Note: the PDK is modified. The flow below ran on ASAP7 with modified .lib files, in which the cells' delays, pin capacitances and power were randomly rescaled. The results are therefore not those of the original ASAP7. The other PDK files (.lef, .gds, wire RC) are unchanged.

[config.mk]
export PLATFORM = asap7
export DESIGN_NAME = alu_operand_stage_flat
export DESIGN_NICKNAME = d
export VERILOG_FILES = /design/src/rtl/alu_operand_stage_if.sv /design/src/rtl/alu_operand_stage.sv /design/src/flat_wrapper.sv
export SDC_FILE = /design/constraint.sdc
export NUM_CORES = 1
export LEC_CHECK = 0
export BUFFER_PORTS_ARGS = -buffer_cell BUFx2_ASAP7_75t_R
export CORE_ASPECT_RATIO = 0.6
export CORE_UTILIZATION = 47
export CORNER = TC
export DETAILED_ROUTE_END_ITERATION = 8
export PLACE_DENSITY = 0.87
export SETUP_SLACK_MARGIN = 10.0
export SKIP_LAST_GASP = 1
export SLEW_MARGIN = 20
export SYNTH_ARGS = -nofsm -noshare
export SYNTH_HDL_FRONTEND = slang
export SYNTH_SLANG_ARGS = --single-unit
export TC_NLDM_LIB_FILES = /design/modified/asap7sc7p5t_AO_RVT_TT_nldm_211120.lib /design/modified/asap7sc7p5t_INVBUF_RVT_TT_nldm_220122.lib /design/modified/asap7sc7p5t_OA_RVT_TT_nldm_211120.lib /design/modified/asap7sc7p5t_SIMPLE_RVT_TT_nldm_211120.lib /design/modified/asap7sc7p5t_SEQ_RVT_TT_nldm_220123.lib
[constraint.sdc]
# times in ps, capacitances in fF
create_clock -name clk -period 610 [get_ports clk]
set_input_delay 30.5 -clock clk [delete_from_list [all_inputs] [get_ports clk]]
set_output_delay 30.5 -clock clk [all_outputs]
set_load 0.5 [all_outputs]
[src/rtl/alu_operand_stage_if.sv]
// Bundle of ID/EX handshake, operand, forwarding and ALU-side signals for alu_operand_stage.
// slave: the stage itself; master: the decode/ALU environment driving it.
interface alu_operand_stage_if #(
  parameter int XLEN      = 64,
  parameter int REG_IDX_W = 5
);
  logic                 flush;
  logic                 in_valid;
  logic                 in_ready;
  logic [XLEN-1:0]      in_rs1_data;
  logic [XLEN-1:0]      in_rs2_data;
  logic [XLEN-1:0]      in_imm;
  logic                 in_alu_src;
  logic [1:0]           in_alu_op;
  logic [2:0]           in_funct3;
  logic                 in_funct7b5;
  logic [REG_IDX_W-1:0] in_rs1;
  logic [REG_IDX_W-1:0] in_rs2;
  logic [REG_IDX_W-1:0] in_rd;
  logic                 in_reg_write;
  logic                 exm_reg_write;
  logic [REG_IDX_W-1:0] exm_rd;
  logic [XLEN-1:0]      exm_data;
  logic                 wb_reg_write;
  logic [REG_IDX_W-1:0] wb_rd;
  logic [XLEN-1:0]      wb_data;
  logic                 out_valid;
  logic                 out_ready;
  logic [XLEN-1:0]      X;
  logic [XLEN-1:0]      Y;
  logic [3:0]           aluControl;
  logic [XLEN-1:0]      out_rs2_data;
  logic [REG_IDX_W-1:0] out_rd;
  logic                 out_reg_write;
  logic                 illegal_op;

  modport slave (
    input  flush, in_valid, in_rs1_data, in_rs2_data, in_imm, in_alu_src, in_alu_op,
           in_funct3, in_funct7b5, in_rs1, in_rs2, in_rd, in_reg_write,
           exm_reg_write, exm_rd, exm_data, wb_reg_write, wb_rd, wb_data, out_ready,
    output in_ready, out_valid, X, Y, aluControl, out_rs2_data, out_rd, out_reg_write,
           illegal_op
  );

  modport master (
    output flush, in_valid, in_rs1_data, in_rs2_data, in_imm, in_alu_src, in_alu_op,
           in_funct3, in_funct7b5, in_rs1, in_rs2, in_rd, in_reg_write,
           exm_reg_write, exm_rd, exm_data, wb_reg_write, wb_rd, wb_data, out_ready,
    input  in_ready, out_valid, X, Y, aluControl, out_rs2_data, out_rd, out_reg_write,
           illegal_op
  );
endinterface

[src/rtl/alu_operand_stage.sv]
// ID/EX stage feeding the 64-bit ALU: aluControl decode, operand select, registered outputs.
// Define ALU_FWD_EN to enable EX/MEM + MEM/WB forwarding and the held-entry WB snoop.
module alu_operand_stage #(
  parameter int XLEN      = 64,
  parameter int REG_IDX_W = 5
) (
  input  logic               clk,
  input  logic               rst_n,
  alu_operand_stage_if.slave bus
);
  typedef enum logic [3:0] {
    ALU_AND = 4'd0,
    ALU_OR  = 4'd1,
    ALU_ADD = 4'd2,
    ALU_SUB = 4'd6,
    ALU_ILL = 4'd15
  } alu_ctl_e;

  logic                 r_valid;
  logic [XLEN-1:0]      r_x;
  logic [XLEN-1:0]      r_y;
  logic [XLEN-1:0]      r_rs2_data;
  alu_ctl_e             r_ctl;
  logic [REG_IDX_W-1:0] r_rd;
  logic                 r_reg_write;
  logic                 r_illegal;

  alu_ctl_e             w_ctl;
  logic                 w_illegal;
  logic                 w_accept;
  logic [XLEN-1:0]      w_rs1_val;
  logic [XLEN-1:0]      w_rs2_val;

  assign bus.in_ready = !r_valid || bus.out_ready;
  assign w_accept     = bus.in_valid && bus.in_ready && !bus.flush;

  always_comb begin
    w_ctl = ALU_ILL;
    case (bus.in_alu_op)
      2'b00: w_ctl = ALU_ADD;
      2'b01: w_ctl = ALU_SUB;
      2'b10: begin
        case (bus.in_funct3)
          3'b000:  w_ctl = (bus.in_funct7b5 && !bus.in_alu_src) ? ALU_SUB : ALU_ADD;
          3'b111:  w_ctl = ALU_AND;
          3'b110:  w_ctl = ALU_OR;
          default: w_ctl = ALU_ILL;
        endcase
      end
      default: w_ctl = ALU_ILL;
    endcase
  end

  assign w_illegal = (w_ctl == ALU_ILL);

`ifdef ALU_FWD_EN
  logic [REG_IDX_W-1:0] r_rs1;
  logic [REG_IDX_W-1:0] r_rs2;
  logic                 r_alu_src;
  logic                 w_snoop_rs1;
  logic                 w_snoop_rs2;

  // EX/MEM wins over MEM/WB; x0 override is applied last so it beats both buses.
  always_comb begin
    w_rs1_val = bus.in_rs1_data;
    w_rs2_val = bus.in_rs2_data;
    if (bus.exm_reg_write && bus.exm_rd == bus.in_rs1)     w_rs1_val = bus.exm_data;
    else if (bus.wb_reg_write && bus.wb_rd == bus.in_rs1)  w_rs1_val = bus.wb_data;
    if (bus.exm_reg_write && bus.exm_rd == bus.in_rs2)     w_rs2_val = bus.exm_data;
    else if (bus.wb_reg_write && bus.wb_rd == bus.in_rs2)  w_rs2_val = bus.wb_data;
    if (bus.in_rs1 == '0) w_rs1_val = '0;
    if (bus.in_rs2 == '0) w_rs2_val = '0;
  end

  assign w_snoop_rs1 = bus.wb_reg_write && (bus.wb_rd != '0) && (bus.wb_rd == r_rs1);
  assign w_snoop_rs2 = bus.wb_reg_write && (bus.wb_rd != '0) && (bus.wb_rd == r_rs2);

  always_ff @(posedge clk) begin
    if (!rst_n) begin
      r_rs1     <= '0;
      r_rs2     <= '0;
      r_alu_src <= 1'b0;
    end else if (w_accept) begin
      r_rs1     <= bus.in_rs1;
      r_rs2     <= bus.in_rs2;
      r_alu_src <= bus.in_alu_src;
    end
  end
`else
  logic w_unused_fwd;
  assign w_unused_fwd = ^{bus.exm_reg_write, bus.exm_rd, bus.exm_data,
                          bus.wb_reg_write, bus.wb_rd, bus.wb_data};

  always_comb begin
    w_rs1_val = (bus.in_rs1 == '0) ? '0 : bus.in_rs1_data;
    w_rs2_val = (bus.in_rs2 == '0) ? '0 : bus.in_rs2_data;
  end
`endif

  always_ff @(posedge clk) begin
    if (!rst_n) begin
      r_valid     <= 1'b0;
      r_x         <= '0;
      r_y         <= '0;
      r_rs2_data  <= '0;
      r_ctl       <= ALU_ADD;
      r_rd        <= '0;
      r_reg_write <= 1'b0;
      r_illegal   <= 1'b0;
    end else if (bus.flush) begin
      r_valid     <= 1'b0;
      r_reg_write <= 1'b0;
    end else if (w_accept) begin
      r_valid     <= 1'b1;
      r_x         <= w_rs1_val;
      r_y         <= bus.in_alu_src ? bus.in_imm : w_rs2_val;
      r_rs2_data  <= w_rs2_val;
      r_ctl       <= w_ctl;
      r_rd        <= bus.in_rd;
      r_reg_write <= bus.in_reg_write && !w_illegal;
      r_illegal   <= w_illegal;
    end else if (bus.out_ready) begin
      r_valid <= 1'b0;
`ifdef ALU_FWD_EN
    end else if (r_valid) begin
      // Held entry picks up a late write-back so the ALU never sees a stale operand.
      if (w_snoop_rs1) r_x <= bus.wb_data;
      if (w_snoop_rs2) begin
        r_rs2_data <= bus.wb_data;
        if (!r_alu_src) r_y <= bus.wb_data;
      end
`endif
    end
  end

  assign bus.out_valid     = r_valid;
  assign bus.X             = r_x;
  assign bus.Y             = r_y;
  assign bus.aluControl    = r_ctl;
  assign bus.out_rs2_data  = r_rs2_data;
  assign bus.out_rd        = r_rd;
  assign bus.out_reg_write = r_reg_write;
  assign bus.illegal_op    = r_illegal;
endmodule
[src/flat_wrapper.sv]
// flat-port wrapper written by rule: the top's interface ports become plain ports
module alu_operand_stage_flat 
#(
  parameter int XLEN      = 64,
  parameter int REG_IDX_W = 5
)
  (clk, rst_n, bus_flush, bus_in_valid, bus_in_rs1_data, bus_in_rs2_data, bus_in_imm, bus_in_alu_src, bus_in_alu_op, bus_in_funct3, bus_in_funct7b5, bus_in_rs1, bus_in_rs2, bus_in_rd, bus_in_reg_write, bus_exm_reg_write, bus_exm_rd, bus_exm_data, bus_wb_reg_write, bus_wb_rd, bus_wb_data, bus_out_ready, bus_in_ready, bus_out_valid, bus_X, bus_Y, bus_aluControl, bus_out_rs2_data, bus_out_rd, bus_out_reg_write, bus_illegal_op);
  alu_operand_stage_if #(.XLEN(XLEN), .REG_IDX_W(REG_IDX_W)) bus_i ();
  input  logic clk;
  input  logic rst_n;
  input wire logic [$bits(bus_i.flush)-1:0] bus_flush;
  input wire logic [$bits(bus_i.in_valid)-1:0] bus_in_valid;
  input wire logic [$bits(bus_i.in_rs1_data)-1:0] bus_in_rs1_data;
  input wire logic [$bits(bus_i.in_rs2_data)-1:0] bus_in_rs2_data;
  input wire logic [$bits(bus_i.in_imm)-1:0] bus_in_imm;
  input wire logic [$bits(bus_i.in_alu_src)-1:0] bus_in_alu_src;
  input wire logic [$bits(bus_i.in_alu_op)-1:0] bus_in_alu_op;
  input wire logic [$bits(bus_i.in_funct3)-1:0] bus_in_funct3;
  input wire logic [$bits(bus_i.in_funct7b5)-1:0] bus_in_funct7b5;
  input wire logic [$bits(bus_i.in_rs1)-1:0] bus_in_rs1;
  input wire logic [$bits(bus_i.in_rs2)-1:0] bus_in_rs2;
  input wire logic [$bits(bus_i.in_rd)-1:0] bus_in_rd;
  input wire logic [$bits(bus_i.in_reg_write)-1:0] bus_in_reg_write;
  input wire logic [$bits(bus_i.exm_reg_write)-1:0] bus_exm_reg_write;
  input wire logic [$bits(bus_i.exm_rd)-1:0] bus_exm_rd;
  input wire logic [$bits(bus_i.exm_data)-1:0] bus_exm_data;
  input wire logic [$bits(bus_i.wb_reg_write)-1:0] bus_wb_reg_write;
  input wire logic [$bits(bus_i.wb_rd)-1:0] bus_wb_rd;
  input wire logic [$bits(bus_i.wb_data)-1:0] bus_wb_data;
  input wire logic [$bits(bus_i.out_ready)-1:0] bus_out_ready;
  output wire logic [$bits(bus_i.in_ready)-1:0] bus_in_ready;
  output wire logic [$bits(bus_i.out_valid)-1:0] bus_out_valid;
  output wire logic [$bits(bus_i.X)-1:0] bus_X;
  output wire logic [$bits(bus_i.Y)-1:0] bus_Y;
  output wire logic [$bits(bus_i.aluControl)-1:0] bus_aluControl;
  output wire logic [$bits(bus_i.out_rs2_data)-1:0] bus_out_rs2_data;
  output wire logic [$bits(bus_i.out_rd)-1:0] bus_out_rd;
  output wire logic [$bits(bus_i.out_reg_write)-1:0] bus_out_reg_write;
  output wire logic [$bits(bus_i.illegal_op)-1:0] bus_illegal_op;
  assign bus_i.flush = bus_flush;
  assign bus_i.in_valid = bus_in_valid;
  assign bus_i.in_rs1_data = bus_in_rs1_data;
  assign bus_i.in_rs2_data = bus_in_rs2_data;
  assign bus_i.in_imm = bus_in_imm;
  assign bus_i.in_alu_src = bus_in_alu_src;
  assign bus_i.in_alu_op = bus_in_alu_op;
  assign bus_i.in_funct3 = bus_in_funct3;
  assign bus_i.in_funct7b5 = bus_in_funct7b5;
  assign bus_i.in_rs1 = bus_in_rs1;
  assign bus_i.in_rs2 = bus_in_rs2;
  assign bus_i.in_rd = bus_in_rd;
  assign bus_i.in_reg_write = bus_in_reg_write;
  assign bus_i.exm_reg_write = bus_exm_reg_write;
  assign bus_i.exm_rd = bus_exm_rd;
  assign bus_i.exm_data = bus_exm_data;
  assign bus_i.wb_reg_write = bus_wb_reg_write;
  assign bus_i.wb_rd = bus_wb_rd;
  assign bus_i.wb_data = bus_wb_data;
  assign bus_i.out_ready = bus_out_ready;
  assign bus_in_ready = bus_i.in_ready;
  assign bus_out_valid = bus_i.out_valid;
  assign bus_X = bus_i.X;
  assign bus_Y = bus_i.Y;
  assign bus_aluControl = bus_i.aluControl;
  assign bus_out_rs2_data = bus_i.out_rs2_data;
  assign bus_out_rd = bus_i.out_rd;
  assign bus_out_reg_write = bus_i.out_reg_write;
  assign bus_illegal_op = bus_i.illegal_op;
  alu_operand_stage #(.XLEN(XLEN), .REG_IDX_W(REG_IDX_W)) u_core (.clk(clk), .rst_n(rst_n), .bus(bus_i));
endmodule
[asap7_excerpts/config.mk]
# Excerpt of asap7/config.mk
# A value set with ?= is a default, which the design's own settings replace.
export DONT_USE_CELLS          = *x1p*_ASAP7* *xp*_ASAP7*
export DONT_USE_CELLS          += SDF* ICG*
export PLACE_DENSITY ?= 0.60
export MIN_ROUTING_LAYER       ?= M2
export MIN_CLK_ROUTING_LAYER   ?= M4
export MAX_ROUTING_LAYER       ?= M7
[asap7_excerpts/tech.lef]
# Excerpt of asap7/lef/asap7_tech_1x_201209.lef
LAYER M2
  TYPE ROUTING ;
  DIRECTION HORIZONTAL ;
  WIDTH 0.018 ;
  PITCH 0.045 0.036 ;
END M2
LAYER M3
  TYPE ROUTING ;
  DIRECTION VERTICAL ;
  PITCH 0.036 ;
  WIDTH 0.018 ;
END M3
LAYER M4
  TYPE ROUTING ;
  DIRECTION HORIZONTAL ;
  PITCH 0.048 ;
  WIDTH 0.024 ;
END M4
LAYER M5
  TYPE ROUTING ;
  DIRECTION VERTICAL ;
  PITCH 0.048 ;
  WIDTH 0.024 ;
END M5
LAYER M6
  TYPE ROUTING ;
  DIRECTION HORIZONTAL ;
  PITCH 0.064 ;
  WIDTH 0.032 ;
END M6
LAYER M7
  TYPE ROUTING ;
  DIRECTION VERTICAL ;
  PITCH 0.064 ;
  WIDTH 0.032 ;
  TYPE ROUTING ;
  DIRECTION VERTICAL ;
END M7
# Excerpt of asap7/lef/asap7sc7p5t_28_R_1x_220121a.lef
SITE asap7sc7p5t
  CLASS CORE ;
  SIZE 0.054 BY 0.270 ;
END asap7sc7p5t
[asap7_excerpts/setRC.tcl]
# Excerpt of asap7/setRC.tcl
# Resistance in kohm and capacitance in fF, per um of wire. Final timing uses extracted values instead.
set_layer_rc -layer M2 -resistance 4.62311E-02 -capacitance 1.84542E-01
set_layer_rc -layer M3 -resistance 3.63251E-02 -capacitance 1.53955E-01
set_layer_rc -layer M4 -resistance 2.03083E-02 -capacitance 1.89434E-01
set_layer_rc -layer M5 -resistance 1.93005E-02 -capacitance 1.71593E-01
set_layer_rc -layer M6 -resistance 1.18619E-02 -capacitance 1.76146E-01
set_layer_rc -layer M7 -resistance 1.25311E-02 -capacitance 1.47030E-01
set_wire_rc -signal -resistance 3.23151E-02 -capacitance 1.73323E-01
set_wire_rc -clock -resistance 5.13971E-02 -capacitance 1.44549E-01
[asap7_excerpts/modified/cells.lib]
/* Modified .lib (not the original ASAP7 values) */
/* An excerpt, not the whole library; the values are the modified ones that the flow read. Cells:
   for some kinds of gate, the type with the most instances after synthesis of run 1. It also covers
   part of the worst setup path after synthesis of run 1. Delay tables are given for some arcs of
   that path, cut to the rows and columns near its slews and loads. Where several tables fit an
   arc's edges, the slowest sets its delay; tables that set no delay on this path are left out.
   Further tables are examples, with their first few index points only. All files have the units and
   conditions of the first. Everything else is left out. */
/* /design/modified/asap7sc7p5t_AO_RVT_TT_nldm_211120.lib (modified) */
library (asap7sc7p5t_AO_RVT_TT_nldm_211120) {
  delay_model : table_lookup;
  capacitive_load_unit (1,ff);
  leakage_power_unit : "1pW";
  time_unit : "1ps";
  voltage_unit : "1V";
  input_threshold_pct_fall : 50;
  input_threshold_pct_rise : 50;
  nom_voltage : 0.7;
  output_threshold_pct_fall : 50;
  output_threshold_pct_rise : 50;
  slew_lower_threshold_pct_fall : 10;
  slew_lower_threshold_pct_rise : 10;
  slew_upper_threshold_pct_fall : 90;
  slew_upper_threshold_pct_rise : 90;
  lu_table_template (delay_template_7x7_x1) {
    variable_1 : input_net_transition;
    variable_2 : total_output_net_capacitance;
  }
  cell (AO221x1_ASAP7_75t_R) {
    area : 0.1458;
    leakage_power () {
      value : 55.7136;
    }
    pin (Y) {
      direction : output;
      function : "(A1 * A2) + (B1 * B2) + (C)";
    }
    pin (A1) {
      direction : input;
      capacitance : 0.604045;
      rise_capacitance : 0.595099;
      fall_capacitance : 0.604045;
    }
    pin (A2) {
      direction : input;
      capacitance : 0.560136;
      rise_capacitance : 0.557302;
      fall_capacitance : 0.560136;
    }
    pin (B1) {
      direction : input;
      capacitance : 0.66283;
      rise_capacitance : 0.662586;
      fall_capacitance : 0.66283;
    }
    pin (B2) {
      direction : input;
      capacitance : 0.620741;
      rise_capacitance : 0.620741;
      fall_capacitance : 0.613638;
    }
    pin (C) {
      direction : input;
      capacitance : 0.616522;
      rise_capacitance : 0.608323;
      fall_capacitance : 0.616522;
    }
  }
  cell (AO221x2_ASAP7_75t_R) {
    area : 0.16038;
    pin (Y) {
      direction : output;
      function : "(A1 * A2) + (B1 * B2) + (C)";
      timing () {
        related_pin : "C";
        timing_sense : positive_unate;
        timing_type : combinational;
        when : "(A1 * !A2 * B1 * !B2)";
        cell_fall (delay_template_7x7_x1) {
          index_1 ("10, 20, 40");
          index_2 ("1.44, 2.88, 5.76");
          values ( \
            "60.2384, 67.0035, 77.7106", \
            "64.2372, 70.9894, 81.7614", \
            "72.213, 78.9309, 89.6691" \
          );
        }
      }
    }
    pin (A1) {
      direction : input;
      capacitance : 0.603328;
      rise_capacitance : 0.594428;
      fall_capacitance : 0.603328;
    }
    pin (A2) {
      direction : input;
      capacitance : 0.559532;
      rise_capacitance : 0.556986;
      fall_capacitance : 0.559532;
    }
    pin (B1) {
      direction : input;
      capacitance : 0.662476;
      rise_capacitance : 0.662234;
      fall_capacitance : 0.662476;
    }
    pin (B2) {
      direction : input;
      capacitance : 0.620436;
      rise_capacitance : 0.620436;
      fall_capacitance : 0.613382;
    }
    pin (C) {
      direction : input;
      capacitance : 0.616042;
      rise_capacitance : 0.607625;
      fall_capacitance : 0.616042;
    }
  }
}
/* /design/modified/asap7sc7p5t_INVBUF_RVT_TT_nldm_220122.lib (modified) */
library (asap7sc7p5t_INVBUF_RVT_TT_nldm_211120) {
  lu_table_template (delay_template_7x7_x1) {
    variable_1 : input_net_transition;
    variable_2 : total_output_net_capacitance;
  }
  cell (BUFx2_ASAP7_75t_R) {
    area : 0.0729;
    leakage_power () {
      value : 88.6769;
    }
    pin (Y) {
      direction : output;
      function : "A";
    }
    pin (A) {
      direction : input;
      capacitance : 0.715934;
      rise_capacitance : 0.715934;
      fall_capacitance : 0.715868;
    }
  }
  cell (BUFx6f_ASAP7_75t_R) {
    area : 0.1458;
    pin (Y) {
      direction : output;
      function : "A";
      timing () {
        related_pin : "A";
        timing_sense : positive_unate;
        timing_type : combinational;
        cell_fall (delay_template_7x7_x1) {
          index_1 ("10, 20, 40, 80, 160");
          index_2 ("2.88, 5.76, 11.52, 23.04");
          values ( \
            "34.1336, 38.4769, 45.7479, 58.7204", \
            "41.0326, 45.3143, 52.5861, 65.5277", \
            "52.6382, 57.1324, 64.6569, 77.7047", \
            "68.6665, 73.5587, 81.3972, 94.7829", \
            "90.3605, 95.8365, 104.407, 118.399" \
          );
        }
      }
    }
    pin (A) {
      direction : input;
      capacitance : 1.61185;
      rise_capacitance : 1.61026;
      fall_capacitance : 1.61185;
    }
  }
  cell (INVx1_ASAP7_75t_R) {
    area : 0.04374;
    leakage_power () {
      value : 33.7648;
    }
    pin (Y) {
      direction : output;
      function : "!A";
      timing () {
        related_pin : "A";
        timing_sense : negative_unate;
        timing_type : combinational;
        cell_rise (delay_template_7x7_x1) {
          index_1 ("5, 10");
          index_2 ("0.72, 1.44");
          values ( \
            "9.39372, 13.3841", \
            "11.8311, 15.7976" \
          );
        }
      }
    }
    pin (A) {
      direction : input;
      capacitance : 0.663323;
      rise_capacitance : 0.663323;
      fall_capacitance : 0.663022;
    }
  }
}
/* /design/modified/asap7sc7p5t_OA_RVT_TT_nldm_211120.lib (modified) */
library (asap7sc7p5t_OA_RVT_TT_nldm_211120) {
  lu_table_template (delay_template_7x7_x1) {
    variable_1 : input_net_transition;
    variable_2 : total_output_net_capacitance;
  }
  power_lut_template (power_template_7x7_x1) {
    variable_1 : input_transition_time;
    variable_2 : total_output_net_capacitance;
  }
  cell (OA211x2_ASAP7_75t_R) {
    area : 0.11664;
    pin (Y) {
      direction : output;
      function : "(A1 * B * C) + (A2 * B * C)";
      timing () {
        related_pin : "B";
        timing_sense : positive_unate;
        timing_type : combinational;
        when : "(A1 * A2 * C)";
        cell_fall (delay_template_7x7_x1) {
          index_1 ("10, 20, 40");
          index_2 ("1.44, 2.88");
          values ( \
            "38.6772, 42.922", \
            "42.1426, 46.367", \
            "50.1142, 54.2827" \
          );
        }
      }
    }
    pin (A1) {
      direction : input;
      capacitance : 0.644281;
      rise_capacitance : 0.637722;
      fall_capacitance : 0.644281;
    }
    pin (A2) {
      direction : input;
      capacitance : 0.682319;
      rise_capacitance : 0.681979;
      fall_capacitance : 0.682319;
    }
    pin (B) {
      direction : input;
      capacitance : 0.519832;
      rise_capacitance : 0.519832;
      fall_capacitance : 0.511565;
    }
    pin (C) {
      direction : input;
      capacitance : 0.533879;
      rise_capacitance : 0.533879;
      fall_capacitance : 0.52253;
    }
  }
  cell (OA21x2_ASAP7_75t_R) {
    area : 0.10206;
    leakage_power () {
      value : 69.3506;
    }
    pin (Y) {
      direction : output;
      function : "(A1 * B) + (A2 * B)";
      internal_power () {
        related_pin : "B";
        when : "(!A1 * A2)";
        rise_power (power_template_7x7_x1) {
          index_1 ("5, 10, 20");
          index_2 ("1.44, 2.88, 5.76");
          values ( \
            "0.114993, 0.12055, 0.126188", \
            "0.112542, 0.117931, 0.123713", \
            "0.109771, 0.112267, 0.118546" \
          );
        }
      }
    }
    pin (A1) {
      direction : input;
      capacitance : 0.732183;
      rise_capacitance : 0.722231;
      fall_capacitance : 0.732183;
    }
    pin (A2) {
      direction : input;
      capacitance : 0.772056;
      rise_capacitance : 0.77078;
      fall_capacitance : 0.772056;
    }
    pin (B) {
      direction : input;
      capacitance : 0.755903;
      rise_capacitance : 0.755903;
      fall_capacitance : 0.745947;
    }
  }
}
/* /design/modified/asap7sc7p5t_SIMPLE_RVT_TT_nldm_211120.lib (modified) */
library (asap7sc7p5t_SIMPLE_RVT_TT_nldm_211120) {
  lu_table_template (delay_template_7x7_x1) {
    variable_1 : input_net_transition;
    variable_2 : total_output_net_capacitance;
  }
  power_lut_template (power_template_7x7_x1) {
    variable_1 : input_transition_time;
    variable_2 : total_output_net_capacitance;
  }
  cell (AND2x2_ASAP7_75t_R) {
    area : 0.08748;
    leakage_power () {
      value : 62.9101;
    }
    pin (Y) {
      direction : output;
      function : "(A * B)";
      timing () {
        related_pin : "A";
        timing_sense : positive_unate;
        timing_type : combinational;
        cell_rise (delay_template_7x7_x1) {
          index_1 ("5, 10, 20");
          index_2 ("1.44, 2.88, 5.76");
          values ( \
            "27.8627, 33.0005, 41.9271", \
            "29.5995, 34.7218, 43.6827", \
            "32.9096, 38.0232, 46.9612" \
          );
        }
      }
      internal_power () {
        related_pin : "B";
        rise_power (power_template_7x7_x1) {
          index_1 ("5, 10");
          index_2 ("1.44, 2.88, 5.76");
          values ( \
            "0.101556, 0.106154, 0.110862", \
            "0.0995947, 0.104142, 0.108958" \
          );
        }
      }
    }
    pin (A) {
      direction : input;
      capacitance : 0.517159;
      rise_capacitance : 0.517159;
      fall_capacitance : 0.50301;
    }
    pin (B) {
      direction : input;
      capacitance : 0.563165;
      rise_capacitance : 0.562847;
      fall_capacitance : 0.563165;
    }
  }
  cell (NAND2x1_ASAP7_75t_R) {
    area : 0.08748;
    leakage_power () {
      value : 64.7772;
    }
    pin (Y) {
      direction : output;
      function : "(!A) + (!B)";
      timing () {
        related_pin : "A";
        timing_sense : negative_unate;
        timing_type : combinational;
        cell_rise (delay_template_7x7_x1) {
          index_1 ("5, 10, 20");
          index_2 ("0.72, 1.44, 2.88");
          values ( \
            "11.5186, 14.8088, 21.2263", \
            "13.4227, 16.8209, 23.217", \
            "17.4833, 20.8175, 27.2928" \
          );
        }
      }
    }
    pin (A) {
      direction : input;
      capacitance : 1.12881;
      rise_capacitance : 1.12881;
      fall_capacitance : 1.08753;
    }
    pin (B) {
      direction : input;
      capacitance : 1.12898;
      rise_capacitance : 1.12728;
      fall_capacitance : 1.12898;
    }
  }
  cell (NOR2x2_ASAP7_75t_R) {
    area : 0.1458;
    pin (Y) {
      direction : output;
      function : "(!A * !B)";
      timing () {
        related_pin : "A";
        timing_sense : negative_unate;
        timing_type : combinational;
        cell_fall (delay_template_7x7_x1) {
          index_1 ("40, 80, 160");
          index_2 ("1.44, 2.88");
          values ( \
            "34.1202, 41.4105", \
            "45.8968, 55.3073", \
            "62.153, 75.0854" \
          );
        }
      }
    }
    pin (A) {
      direction : input;
      capacitance : 1.83425;
      rise_capacitance : 1.76951;
      fall_capacitance : 1.83425;
    }
    pin (B) {
      direction : input;
      capacitance : 1.94829;
      rise_capacitance : 1.94829;
      fall_capacitance : 1.94134;
    }
  }
  cell (NOR3x1_ASAP7_75t_R) {
    area : 0.16038;
    leakage_power () {
      value : 40.285;
    }
    pin (Y) {
      direction : output;
      function : "(!A * !B * !C)";
    }
    pin (A) {
      direction : input;
      capacitance : 1.25005;
      rise_capacitance : 1.25005;
      fall_capacitance : 1.24712;
    }
    pin (B) {
      direction : input;
      capacitance : 1.2143;
      rise_capacitance : 1.16562;
      fall_capacitance : 1.2143;
    }
    pin (C) {
      direction : input;
      capacitance : 1.17344;
      rise_capacitance : 1.11962;
      fall_capacitance : 1.17344;
    }
  }
  cell (OR2x2_ASAP7_75t_R) {
    area : 0.08748;
    leakage_power () {
      value : 105.13;
    }
    pin (Y) {
      direction : output;
      function : "(A) + (B)";
    }
    pin (A) {
      direction : input;
      capacitance : 0.506717;
      rise_capacitance : 0.495458;
      fall_capacitance : 0.506717;
    }
    pin (B) {
      direction : input;
      capacitance : 0.520764;
      rise_capacitance : 0.520764;
      fall_capacitance : 0.519559;
    }
  }
  cell (OR3x2_ASAP7_75t_R) {
    area : 0.10206;
    pin (Y) {
      direction : output;
      function : "(A) + (B) + (C)";
      timing () {
        related_pin : "C";
        timing_sense : positive_unate;
        timing_type : combinational;
        cell_fall (delay_template_7x7_x1) {
          index_1 ("40, 80");
          index_2 ("2.88, 5.76, 11.52");
          values ( \
            "91.5344, 104.629, 126.41", \
            "103.784, 117.301, 139.562" \
          );
        }
      }
    }
    pin (A) {
      direction : input;
      capacitance : 0.59146;
      rise_capacitance : 0.59146;
      fall_capacitance : 0.590717;
    }
    pin (B) {
      direction : input;
      capacitance : 0.551112;
      rise_capacitance : 0.539741;
      fall_capacitance : 0.551112;
    }
    pin (C) {
      direction : input;
      capacitance : 0.58047;
      rise_capacitance : 0.568895;
      fall_capacitance : 0.58047;
    }
  }
}
/* /design/modified/asap7sc7p5t_SEQ_RVT_TT_nldm_220123.lib (modified) */
library (asap7sc7p5t_SEQ_RVT_TT_nldm_220123) {
  lu_table_template (delay_template_7x7) {
    variable_1 : input_net_transition;
    variable_2 : total_output_net_capacitance;
  }
  power_lut_template (passive_power_template_7x1) {
    variable_1 : input_transition_time;
  }
  cell (DFFHQNx1_ASAP7_75t_R) {
    area : 0.2916;
    leakage_power () {
      value : 85.0027;
    }
    pin (QN) {
      direction : output;
      function : "IQN";
      timing () {
        related_pin : "CLK";
        timing_sense : non_unate;
        timing_type : rising_edge;
        cell_rise (delay_template_7x7) {
          index_1 ("5, 10, 20");
          index_2 ("2.88, 5.76, 11.52");
          values ( \
            "92.5271, 113.154, 149.788", \
            "95.2131, 115.837, 152.471", \
            "100.264, 120.89, 157.523" \
          );
        }
      }
    }
    pin (CLK) {
      direction : input;
      capacitance : 0.446252;
      rise_capacitance : 0.445999;
      fall_capacitance : 0.446252;
      internal_power () {
        when : "(!D * !QN)";
        fall_power (passive_power_template_7x1) {
          index_1 ("5, 10, 20");
          values ( \
            "0.4935, 0.490548, 0.485475" \
          );
        }
      }
    }
    pin (D) {
      direction : input;
      capacitance : 0.525293;
      rise_capacitance : 0.525293;
      fall_capacitance : 0.522364;
    }
    ff (IQN,IQNN) {
      clocked_on : "CLK";
      next_state : "!D";
    }
  }
}
# results with the modified .lib
**Cells and area after synthesis of run 1, for the excerpt's cell types**

Cells by type:

| cell type | count | area (um^2) |
|---|---|---|
| INVx1 | 210 | 9.185 |
| DFFHQNx1 | 203 | 59.195 |
| AND2x2 | 133 | 11.635 |
| OA21x2 | 131 | 13.370 |
| BUFx2 | 81 | 5.905 |
| OA211x2 | 74 | 8.631 |
| AO221x1 | 53 | 7.727 |
| AO221x2 | 11 | 1.764 |
| BUFx6f | 7 | 1.021 |
| OR2x2 | 5 | 0.437 |
| NOR3x1 | 1 | 0.160 |
| NOR2x2 | 1 | 0.146 |
| OR3x2 | 1 | 0.102 |
| NAND2x1 | 1 | 0.087 |
| other types (9) | 145 | 12.903 |
| total | 1057 | 132.270 |

**Worst setup path after synthesis of run 1, arc by arc**

Ideal clock, no wire load.

- Kind: reg-to-reg
- Launch clock arrival: 0.0 ps

Arc by arc:

| cell type | pins | edge in and out | input transition (ps) | fanout | output load (fF) | cell delay (ps) | output arrival (ps) |
|---|---|---|---|---|---|---|---|
| DFFHQNx1 | CLK->QN | rise->rise | 0.0 | 3 | 3.07 | 91.2 | 91.2 |
| NOR2x2 | A->Y | rise->fall | 60.0 | 3 | 1.93 | 42.8 | 134.0 |
| OR3x2 | C->Y | fall->fall | 43.0 | 5 | 4.60 | 100.3 | 234.4 |
| BUFx6f | A->Y | fall->fall | 50.6 | 10 | 10.74 | 68.0 | 302.4 |
| BUFx6f | A->Y | fall->fall | 35.0 | 10 | 6.16 | 54.7 | 357.1 |
| AO221x2 | C->Y | fall->fall | 24.2 | 1 | 0.51 | 61.6 | 418.6 |
| OA211x2 | B->Y | fall->fall | 18.3 | 1 | 0.52 | 38.9 | 457.5 |

- Data arrival time: 457.5 ps
- Required time: 599.3 ps
- Path slack: 141.7 ps

# results with the modified .lib
==> reports/metrics.cfg, run 1 <==
[routing]
drc=0
vias=15200
wl_um=5250
drt_iter0_drc=470
via_per_inst=7.18
post_drt_wl_per_cell_um=2.49
dr.pass1.iters=5
drtAntennaViolNets=0

[timing]
fin_crit_sh_pct=100
setup_violations=2
maxSlewViolCount=0
fin_skew_ps=14.6
relSlewSlack_pct=12.2
max_freq_mhz=1630
layout_min_cycle_time_ps=612
tightest_slew_ps=281
fin_setup_tns_ps=-2.28
setup_ws_ps=-2.13
grt_setup_unrepaired=false
finalHoldViolations=0

[setup_path]
critPathSlowestCell=OR3x2
cpPeakStageDelay_ps=131
critPathArrivalTime_ps=780
worstSetupPathType=register to register
crit_chain=NOR2x2 -> OR3x2 -> BUFx24 -> AO221x1 -> OA211x2
crit_start=u_core.bus.out_valid$_SDFFE_PP0P_
worstReg2RegStart=u_core.bus.out_valid$_SDFFE_PP0P_
startpoint_type=register
worstPathMaxFanout=74
cp-end-kind=register
required_ps=778

[clocking]
postCtsSetupBuffers=0
clockBufferDepth=3
cts_max_level=1
clk_root_buffer_cell=BUFx8
cts.sinks=203
numCtsBuffers=10
clkTransAtPathRegs_ps=41
cts_tree=done
clk_latency_ps=174

[synth]
syn-num-nets=1417
ys_seq_area_share_pct=44.8
ys.warnings.count=1
yosysUniqueCellTypes=23
ys_ff_latch=203
syn-cell-area_um2=132
synthCells=1057
syn_avg_cell_area_um2=0.125

[cells_and_area]
fillers=872
final_nets=2371
layout_common_cells=1020 x BUFx2, 211 x INVx1, 203 x DFFHQNx1
utilization_pct=76.0
final_cell_count_no_fill=2109
area_delta_synth_final_pct=57.6
final_common_cell=BUFx2
antenna_cells=0
final_area_um2=208
final_layout_size_suffix_gt1_share_pct=69.9

[placed_design]
place_worst_setup_slack_ps=43.8
dp_hpwl_um=2600
place_inst=1495
place_area_um2=161
place_congestion=0.575
io_buffers=424

[floorplan]
start_util_pct=48.3
die_y_um=15.0
die_w_um=23.7
fp-row-count=47
fp.coreArea_um2=274
dieArea_um2=355
ioPinCount=565

[outcome]
outcome=finished, violations left
violations=setup timing

[min_path]
hp-class=primary input to register
holdCritStartpoint=bus_in_funct3[0]

[global_route]
grt_remaining_overflow=0
grt_max_degree=100
grt_pass1_vias=12100
grt_pass1_wl_um=6270
grt_usage_pct=13.5

[run]
drv_cap=0

[power]
ir_drop_mv=2.25
p_per_area_nw_per_um2=3590
p_leak_nw=110

==> area by class of cell <==
class                   count  area (µm²)  area share (%)
repair buffers           1036        77.3            37.1
inverters                 210        9.19            4.41
clock inverters             3       0.219           0.105
clock buffers              13        3.32            1.60
multi-input cells         550        56.4            27.1
well taps                  94        2.74            1.32
flip-flops and latches    203        59.2            28.4
==> through the flow <==
stage | power, mW | hold slack, ps
after global placement | 0.502 | 85.3
after global routing | 0.762 | 3.05
after floorplan | 0.457 | 46.7
after detailed placement | 0.504 | 85.9
after CTS | 0.711 | -95.7
final | 0.749 | 4.23
==> state kept, by name (all words and copies together), names as in the netlist <==
signal,cells
u_core.bus.illegal_op,1
u_core.bus.out_valid,1
u_core.bus.X,64
u_core.bus.Y,64
u_core.bus.out_rs2_data,64
u_core.bus.aluControl,3
u_core.bus.out_rd,5
u_core.bus.out_reg_write,1
==> cell usage after synthesis <==
cell      instances  area share (%)
AND2x2          133             8.8
AND2x4            1            0.11
AND3x1          128             8.5
AND5x1            2            0.18
AO21x1            2            0.13
AO221x1          53             5.8
AO221x2          11             1.3
BUFx2            81             4.5
BUFx3             6            0.40
BUFx6f            7            0.77
DFFHQNx1        203              45
INVx1           210             6.9
NAND2x1           1           0.066
NOR2x2            1            0.11
NOR3x1            1            0.12
OA211x2          74             6.5
OA21x2          131              10
OAI21x1           1           0.088
OR2x2             5            0.33
OR3x1             2            0.13
OR3x2             1           0.077
OR4x1             1           0.077
OR5x1             2            0.18
==> final timing paths <==
kind,to,slack (ps),depth (start not counted)
worst max-delay path,u_core.bus.Y[6]$_SDFFE_PN0P_,-2,5
worst max register to register,u_core.bus.Y[6]$_SDFFE_PN0P_,-2,5
worst min-delay path,u_core.bus.aluControl[0]$_SDFFE_PN0P_,4,5
worst min register to register,u_core.bus.Y[28]$_SDFFE_PN0P_,107,2
==> logic make-up (layout without fill, tap and decap cells) <==
| family | count (synthesis) | after routing | synth area share, % |
|---|---|---|---|
| and+or+nand+nor | 278 | 278 | 18.6 |
| buffers and inverters | 304 | 1262 | 12.6 |
| AOI/OAI and AO/OA | 272 | 272 | 24.0 |
| DFF | 203 | 203 | 44.8 |
==> per-layer routing <==
layer,up-vias,track usage [%],routed length (µm)
M1,5397,-,-
M2,7503,28.4,1440
M3,1926,26.3,2530
M4,325,6.83,976
M5,2,4.34,300
M6,0,0.0177,3
M7,-,0.0960,0
==> worst max-delay path: cells and delay by family (launching register included) <==
| family | cells | cell delay [ps] |
|---|---|---|
| flip-flops | 1 | 117 |
| AO/OA/AOI/OAI | 2 | 141 |
| buffers and inverters | 1 | 109 |
| AND/OR/NAND/NOR | 2 | 182 |
==> power breakdown <==
group          internal (mW)  switching, mW
clock network         0.0658          0.136
logic                 0.0769          0.103
registers              0.359        0.00785
==> what timing repair did <==
action	4_1_cts	5_1_grt
gates resized for setup	0	0
endpoints found under the hold margin	203	122
hold buffers	303	295
No activity file was read; power rests on OpenSTA's default activity.
==> run 2, diff against run 1 <==
Settings changed: CORE_UTILIZATION 47 to 30, PLACE_DENSITY 0.87 to 0.62.
# results with the modified .lib
==> reports/metrics.cfg, run 2 (synthesis results as in run 1) <==
[cells_and_area]
final_layout_size_suffix_gt1_share_pct=69.9
register_area_um2=59.2
layout_common_cells=1021 x BUFx2, 213 x INVx1, 203 x DFFHQNx1
fillers=2087
final_nets=2378
final_common_cell=BUFx2
multi_input_area_um2=56.4
antenna_cells=0
area_delta_synth_final_pct=59.5

[clocking]
cts_tree=done
clockBufferDepth=3
clkTransAtPathRegs_ps=39
cts.sinks=203
cts_max_level=1
clk_latency_ps=173
clk_root_buffer_cell=BUFx8
postCtsSetupBuffers=0
numCtsBuffers=11

[setup_path]
reg2regPathDepth=6
crit_chain=NOR2x2 -> OR3x2 -> BUFx24 -> AND2x2 -> OA21x2 -> BUFx2
worstReg2RegStart=u_core.bus.out_valid$_SDFFE_PP0P_
worstPathMaxFanout=126
cpPeakStageDelay_ps=110
cp-end-kind=register
startpoint_type=register
required_ps=781
worstSetupPathType=register to register
crit_start=u_core.bus.out_valid$_SDFFE_PP0P_
critPathArrivalTime_ps=758
critPathSlowestCell=DFFHQNx1

[timing]
finalHoldViolations=0
fin_setup_tns_ps=0
tightest_slew_ps=272
fin_skew_ps=13.2
max_freq_mhz=1700
grt_setup_unrepaired=false
layout_min_cycle_time_ps=587
fin_crit_sh_pct=96.3
setup_violations=0
maxSlewViolCount=0
relSlewSlack_pct=15.0

[routing]
drtAntennaViolNets=0
dr.pass1.iters=4
wl_um=4420
vias=13700
post_drt_wl_per_cell_um=2.04
via_per_inst=6.31
drt_iter0_drc=309
drc=0

[floorplan]
die_w_um=29.1
fp-row-count=59
die_y_um=18.3
ioPinCount=565
dieArea_um2=532
fp.coreArea_um2=431
start_util_pct=30.7

[placed_design]
place_congestion=0.562
io_buffers=424
dp_hpwl_um=2760

[power]
p_total_mw=0.747
p_leak_nw=111
ir_drop_mv=2.27
p_per_area_nw_per_um2=3540

[min_path]
hp-class=primary input to register
holdCritStartpoint=bus_in_imm[32]
holdPathStages=5

[run]
drv_cap=0

[global_route]
grt_remaining_overflow=0
grt_pass1_vias=11900
grt_pass1_wl_um=6280
grt_max_degree=127
grt_usage_pct=9.00

[outcome]
outcome=finished clean

-- run 2: layer usage --
metal  wire [µm]  vias to the layer above  track usage, %
M7             0                        -               0
M6             0                        0               0
M5           276                        0            3.26
M4           525                      325            4.63
M3          2040                     1044            17.0
M2          1570                     6909            19.4
M1             -                     5411               -
-- run 2: area by class of cell --
| class | instances | share of cell area [%] |
|---|---|---|
| flip-flops and latches | 203 | 28.1 |
| repair buffers | 1042 | 37.0 |
| multi-input cells | 550 | 26.8 |
| clock inverters | 4 | 0.166 |
| inverters | 210 | 4.36 |
| well taps | 148 | 2.05 |
| clock buffers | 13 | 1.58 |
-- run 2: where the power goes --
group / internal (mW) / leakage (nW) / switching, mW
Sequential: 0.359 / 16.8 / 0.00629
Clock: 0.0677 / 3.60 / 0.141
Combinational: 0.0774 / 90.6 / 0.0955
Total: 0.504 / 111 / 0.242
-- run 2: metrics by stage --
stage          hold WS (ps)  std cells  setup slack (ps)  util, %  area (µm²)
6_report               11.7       2170              22.6     48.9         211
5_1_grt               -4.45       2170              14.0     48.9         211
4_1_cts               -99.6       1884              58.5     43.9         189
3_5_place_dp           86.2       1551              80.8     37.7         162
3_3_place_gp           85.2       1551              84.4     37.7         162
2_1_floorplan          46.7       1057               142        -         132
-- run 2: worst paths after layout --
kind	end	slack [ps]
hold reg to reg	u_core.bus.Y[33]$_SDFFE_PN0P_	106
setup reg to reg	u_core.bus.out_rs2_data[15]$_SDFFE_PN0P_	23
setup / recovery	u_core.bus.out_rs2_data[15]$_SDFFE_PN0P_	23
hold / removal	u_core.bus.Y[32]$_SDFFE_PN0P_	12
-- run 2: timing repair --
item,in CTS,in global routing
endpoints found under the hold margin,203,120
hold buffers,316,283
resized for setup,0,0
-- run 2: worst max-delay path, delay by kind of cell, from the launching register on --
| kind | cells | cell delay [ps] |
|---|---|---|
| compound gates | 1 | 29 |
| simple gates | 3 | 237 |
| buf+inv | 2 | 128 |
| flops | 1 | 110 |
==> run 3, diff against run 2 <==
Settings changed: PLACE_DENSITY 0.62 to 0.64.
Clock period 610 ps to 516 ps, I/O delays scaled along.
# results with the modified .lib
==> reports/metrics.cfg, run 3 (synthesis results as in run 1) <==
[outcome]
outcome=finished, violations left
violations=setup timing

[power]
ir_drop_mv=2.70
p_leak_nw=112
p_per_area_nw_per_um2=4230
p_total_mw=0.903

[routing]
via_per_inst=6.43
vias=13900
dr.pass1.iters=4
drt_iter0_drc=264
wl_um=4750
drtAntennaViolNets=0
post_drt_wl_per_cell_um=2.20
drc=0

[setup_path]
crit_start=u_core.bus.out_valid$_SDFFE_PP0P_
worst_path_most_repeated_cell=BUFx3
required_ps=693
cp-end-kind=register
crit_chain=NOR2x2 -> OR3x2 -> BUFx3 -> BUFx16f -> BUFx3 -> AO221x1 -> OA211x2
startpoint_type=register
worstReg2RegStart=u_core.bus.out_valid$_SDFFE_PP0P_
worstSetupPathType=register to register
worstPathMaxFanout=5
critPathSlowestCell=DFFHQNx1
critPathArrivalTime_ps=710
cpPeakStageDelay_ps=109

[timing]
setup_violations=52
tightest_slew_ps=211
fin_skew_ps=10.9
max_freq_mhz=1880
fin_crit_sh_pct=103
relSlewSlack_pct=34.1
layout_min_cycle_time_ps=533
grt_setup_unrepaired=true
setup_ws_ps=-16.8
maxSlewViolCount=0
finalHoldViolations=0

[floorplan]
fp-row-count=59
die_w_um=29.1
die_y_um=18.3
start_util_pct=30.7
dieArea_um2=532
ioPinCount=565
fp.coreArea_um2=431

[clocking]
numCtsBuffers=11
clk_root_buffer_cell=BUFx8
clk_latency_ps=174
clockBufferDepth=3
cts_max_level=1
cts.sinks=203
cts_tree=done
clkTransAtPathRegs_ps=38

[global_route]
grt_usage_pct=8.96
grt_remaining_overflow=0
grt_max_degree=129
grt_pass1_wl_um=6260
grt_pass1_vias=11900

[run]
drv_cap=0

[cells_and_area]
utilization_pct=49.5
final_cell_count_no_fill=2157
final_layout_size_suffix_gt1_share_pct=69.8
fillers=1948
final_nets=2365
final_common_cell=BUFx2
antenna_cells=0
layout_common_cells=989 x BUFx2, 210 x INVx1, 203 x DFFHQNx1
area_delta_synth_final_pct=61.4
final_area_um2=213

[placed_design]
io_buffers=424
dp_hpwl_um=2760
place_inst=1555
place_congestion=0.557
place_area_um2=164
place_worst_setup_slack_ps=7.63

[min_path]
hp-class=primary input to register
holdCritStartpoint=bus_in_imm[41]

[run 3: changes by cell type in the layout (fill, tap and decap cells not counted), sizes merged]
cell	delta
INV	-2
CKINVDC	+1
BUF	-12
[run 3: per-stage QoR]
step / hold WS, ps / TNS (ps)
after floorplan: 42.0 / 0
after global placement: 81.3 / 0
after detailed placement: 82.1 / 0
after CTS: -82.9 / -3.80
after global routing: 0.141 / -1219
final: 5.72 / -348
[run 3: path summary, 6_finish.rpt]
| kind | slack [ps] | cells after the start | to |
|---|---|---|---|
| setup reg to reg | -17 | 7 | u_core.bus.Y[61]$_SDFFE_PN0P_ |
| hold / removal | 6 | 5 | u_core.bus.Y[41]$_SDFFE_PN0P_ |
| hold reg to reg | 105 | 2 | u_core.bus.aluControl[1]$_SDFFE_PN1P_ |
| setup / recovery | -17 | 7 | u_core.bus.Y[61]$_SDFFE_PN0P_ |
[run 3: worst max-delay path: cells and delay by family (launching register included)]
family	cells	cell delay, ps
flip-flops	1	109
AND/OR/NAND/NOR	2	141
AO/OA/AOI/OAI	2	101
buffers and inverters	3	180
[run 3: what timing repair did]
| action | 4_1_cts | 5_1_grt |
|---|---|---|
| endpoints found under the setup margin | 56 | 110 |
| setup buffers | 0 | 5 |
| gates cloned | 0 | 10 |
| endpoints found under the hold margin | 203 | 183 |
| hold buffers | 315 | 252 |
| gates resized for setup | 1 | 2 |
| pin swaps | 0 | 3 |
[run 3: where the power goes]
part | switching, mW | internal (mW)
clock | 0.173 | 0.0833
sequential | 0.00761 | 0.424
combinational | 0.118 | 0.0964
[run 3: per-layer routing]
layer	GRT usage, %	routed length [µm]	share of wire (%)
M3	17.0	2220	47
M4	4.16	594	13
M6	0	0	0
M2	19.6	1630	34
M7	0	0	0
M5	3.35	310	6.5
[run 3: cell type report]
type,count,area [µm²],share of cell area [%]
inverters,210,9.19,4.30
multi-input cells,550,56.4,26.4
clock buffers,14,3.44,1.61
clock inverters,3,0.612,0.287
flip-flops and latches,203,59.2,27.7
well taps,148,4.32,2.02
repair buffers,1029,80.2,37.6
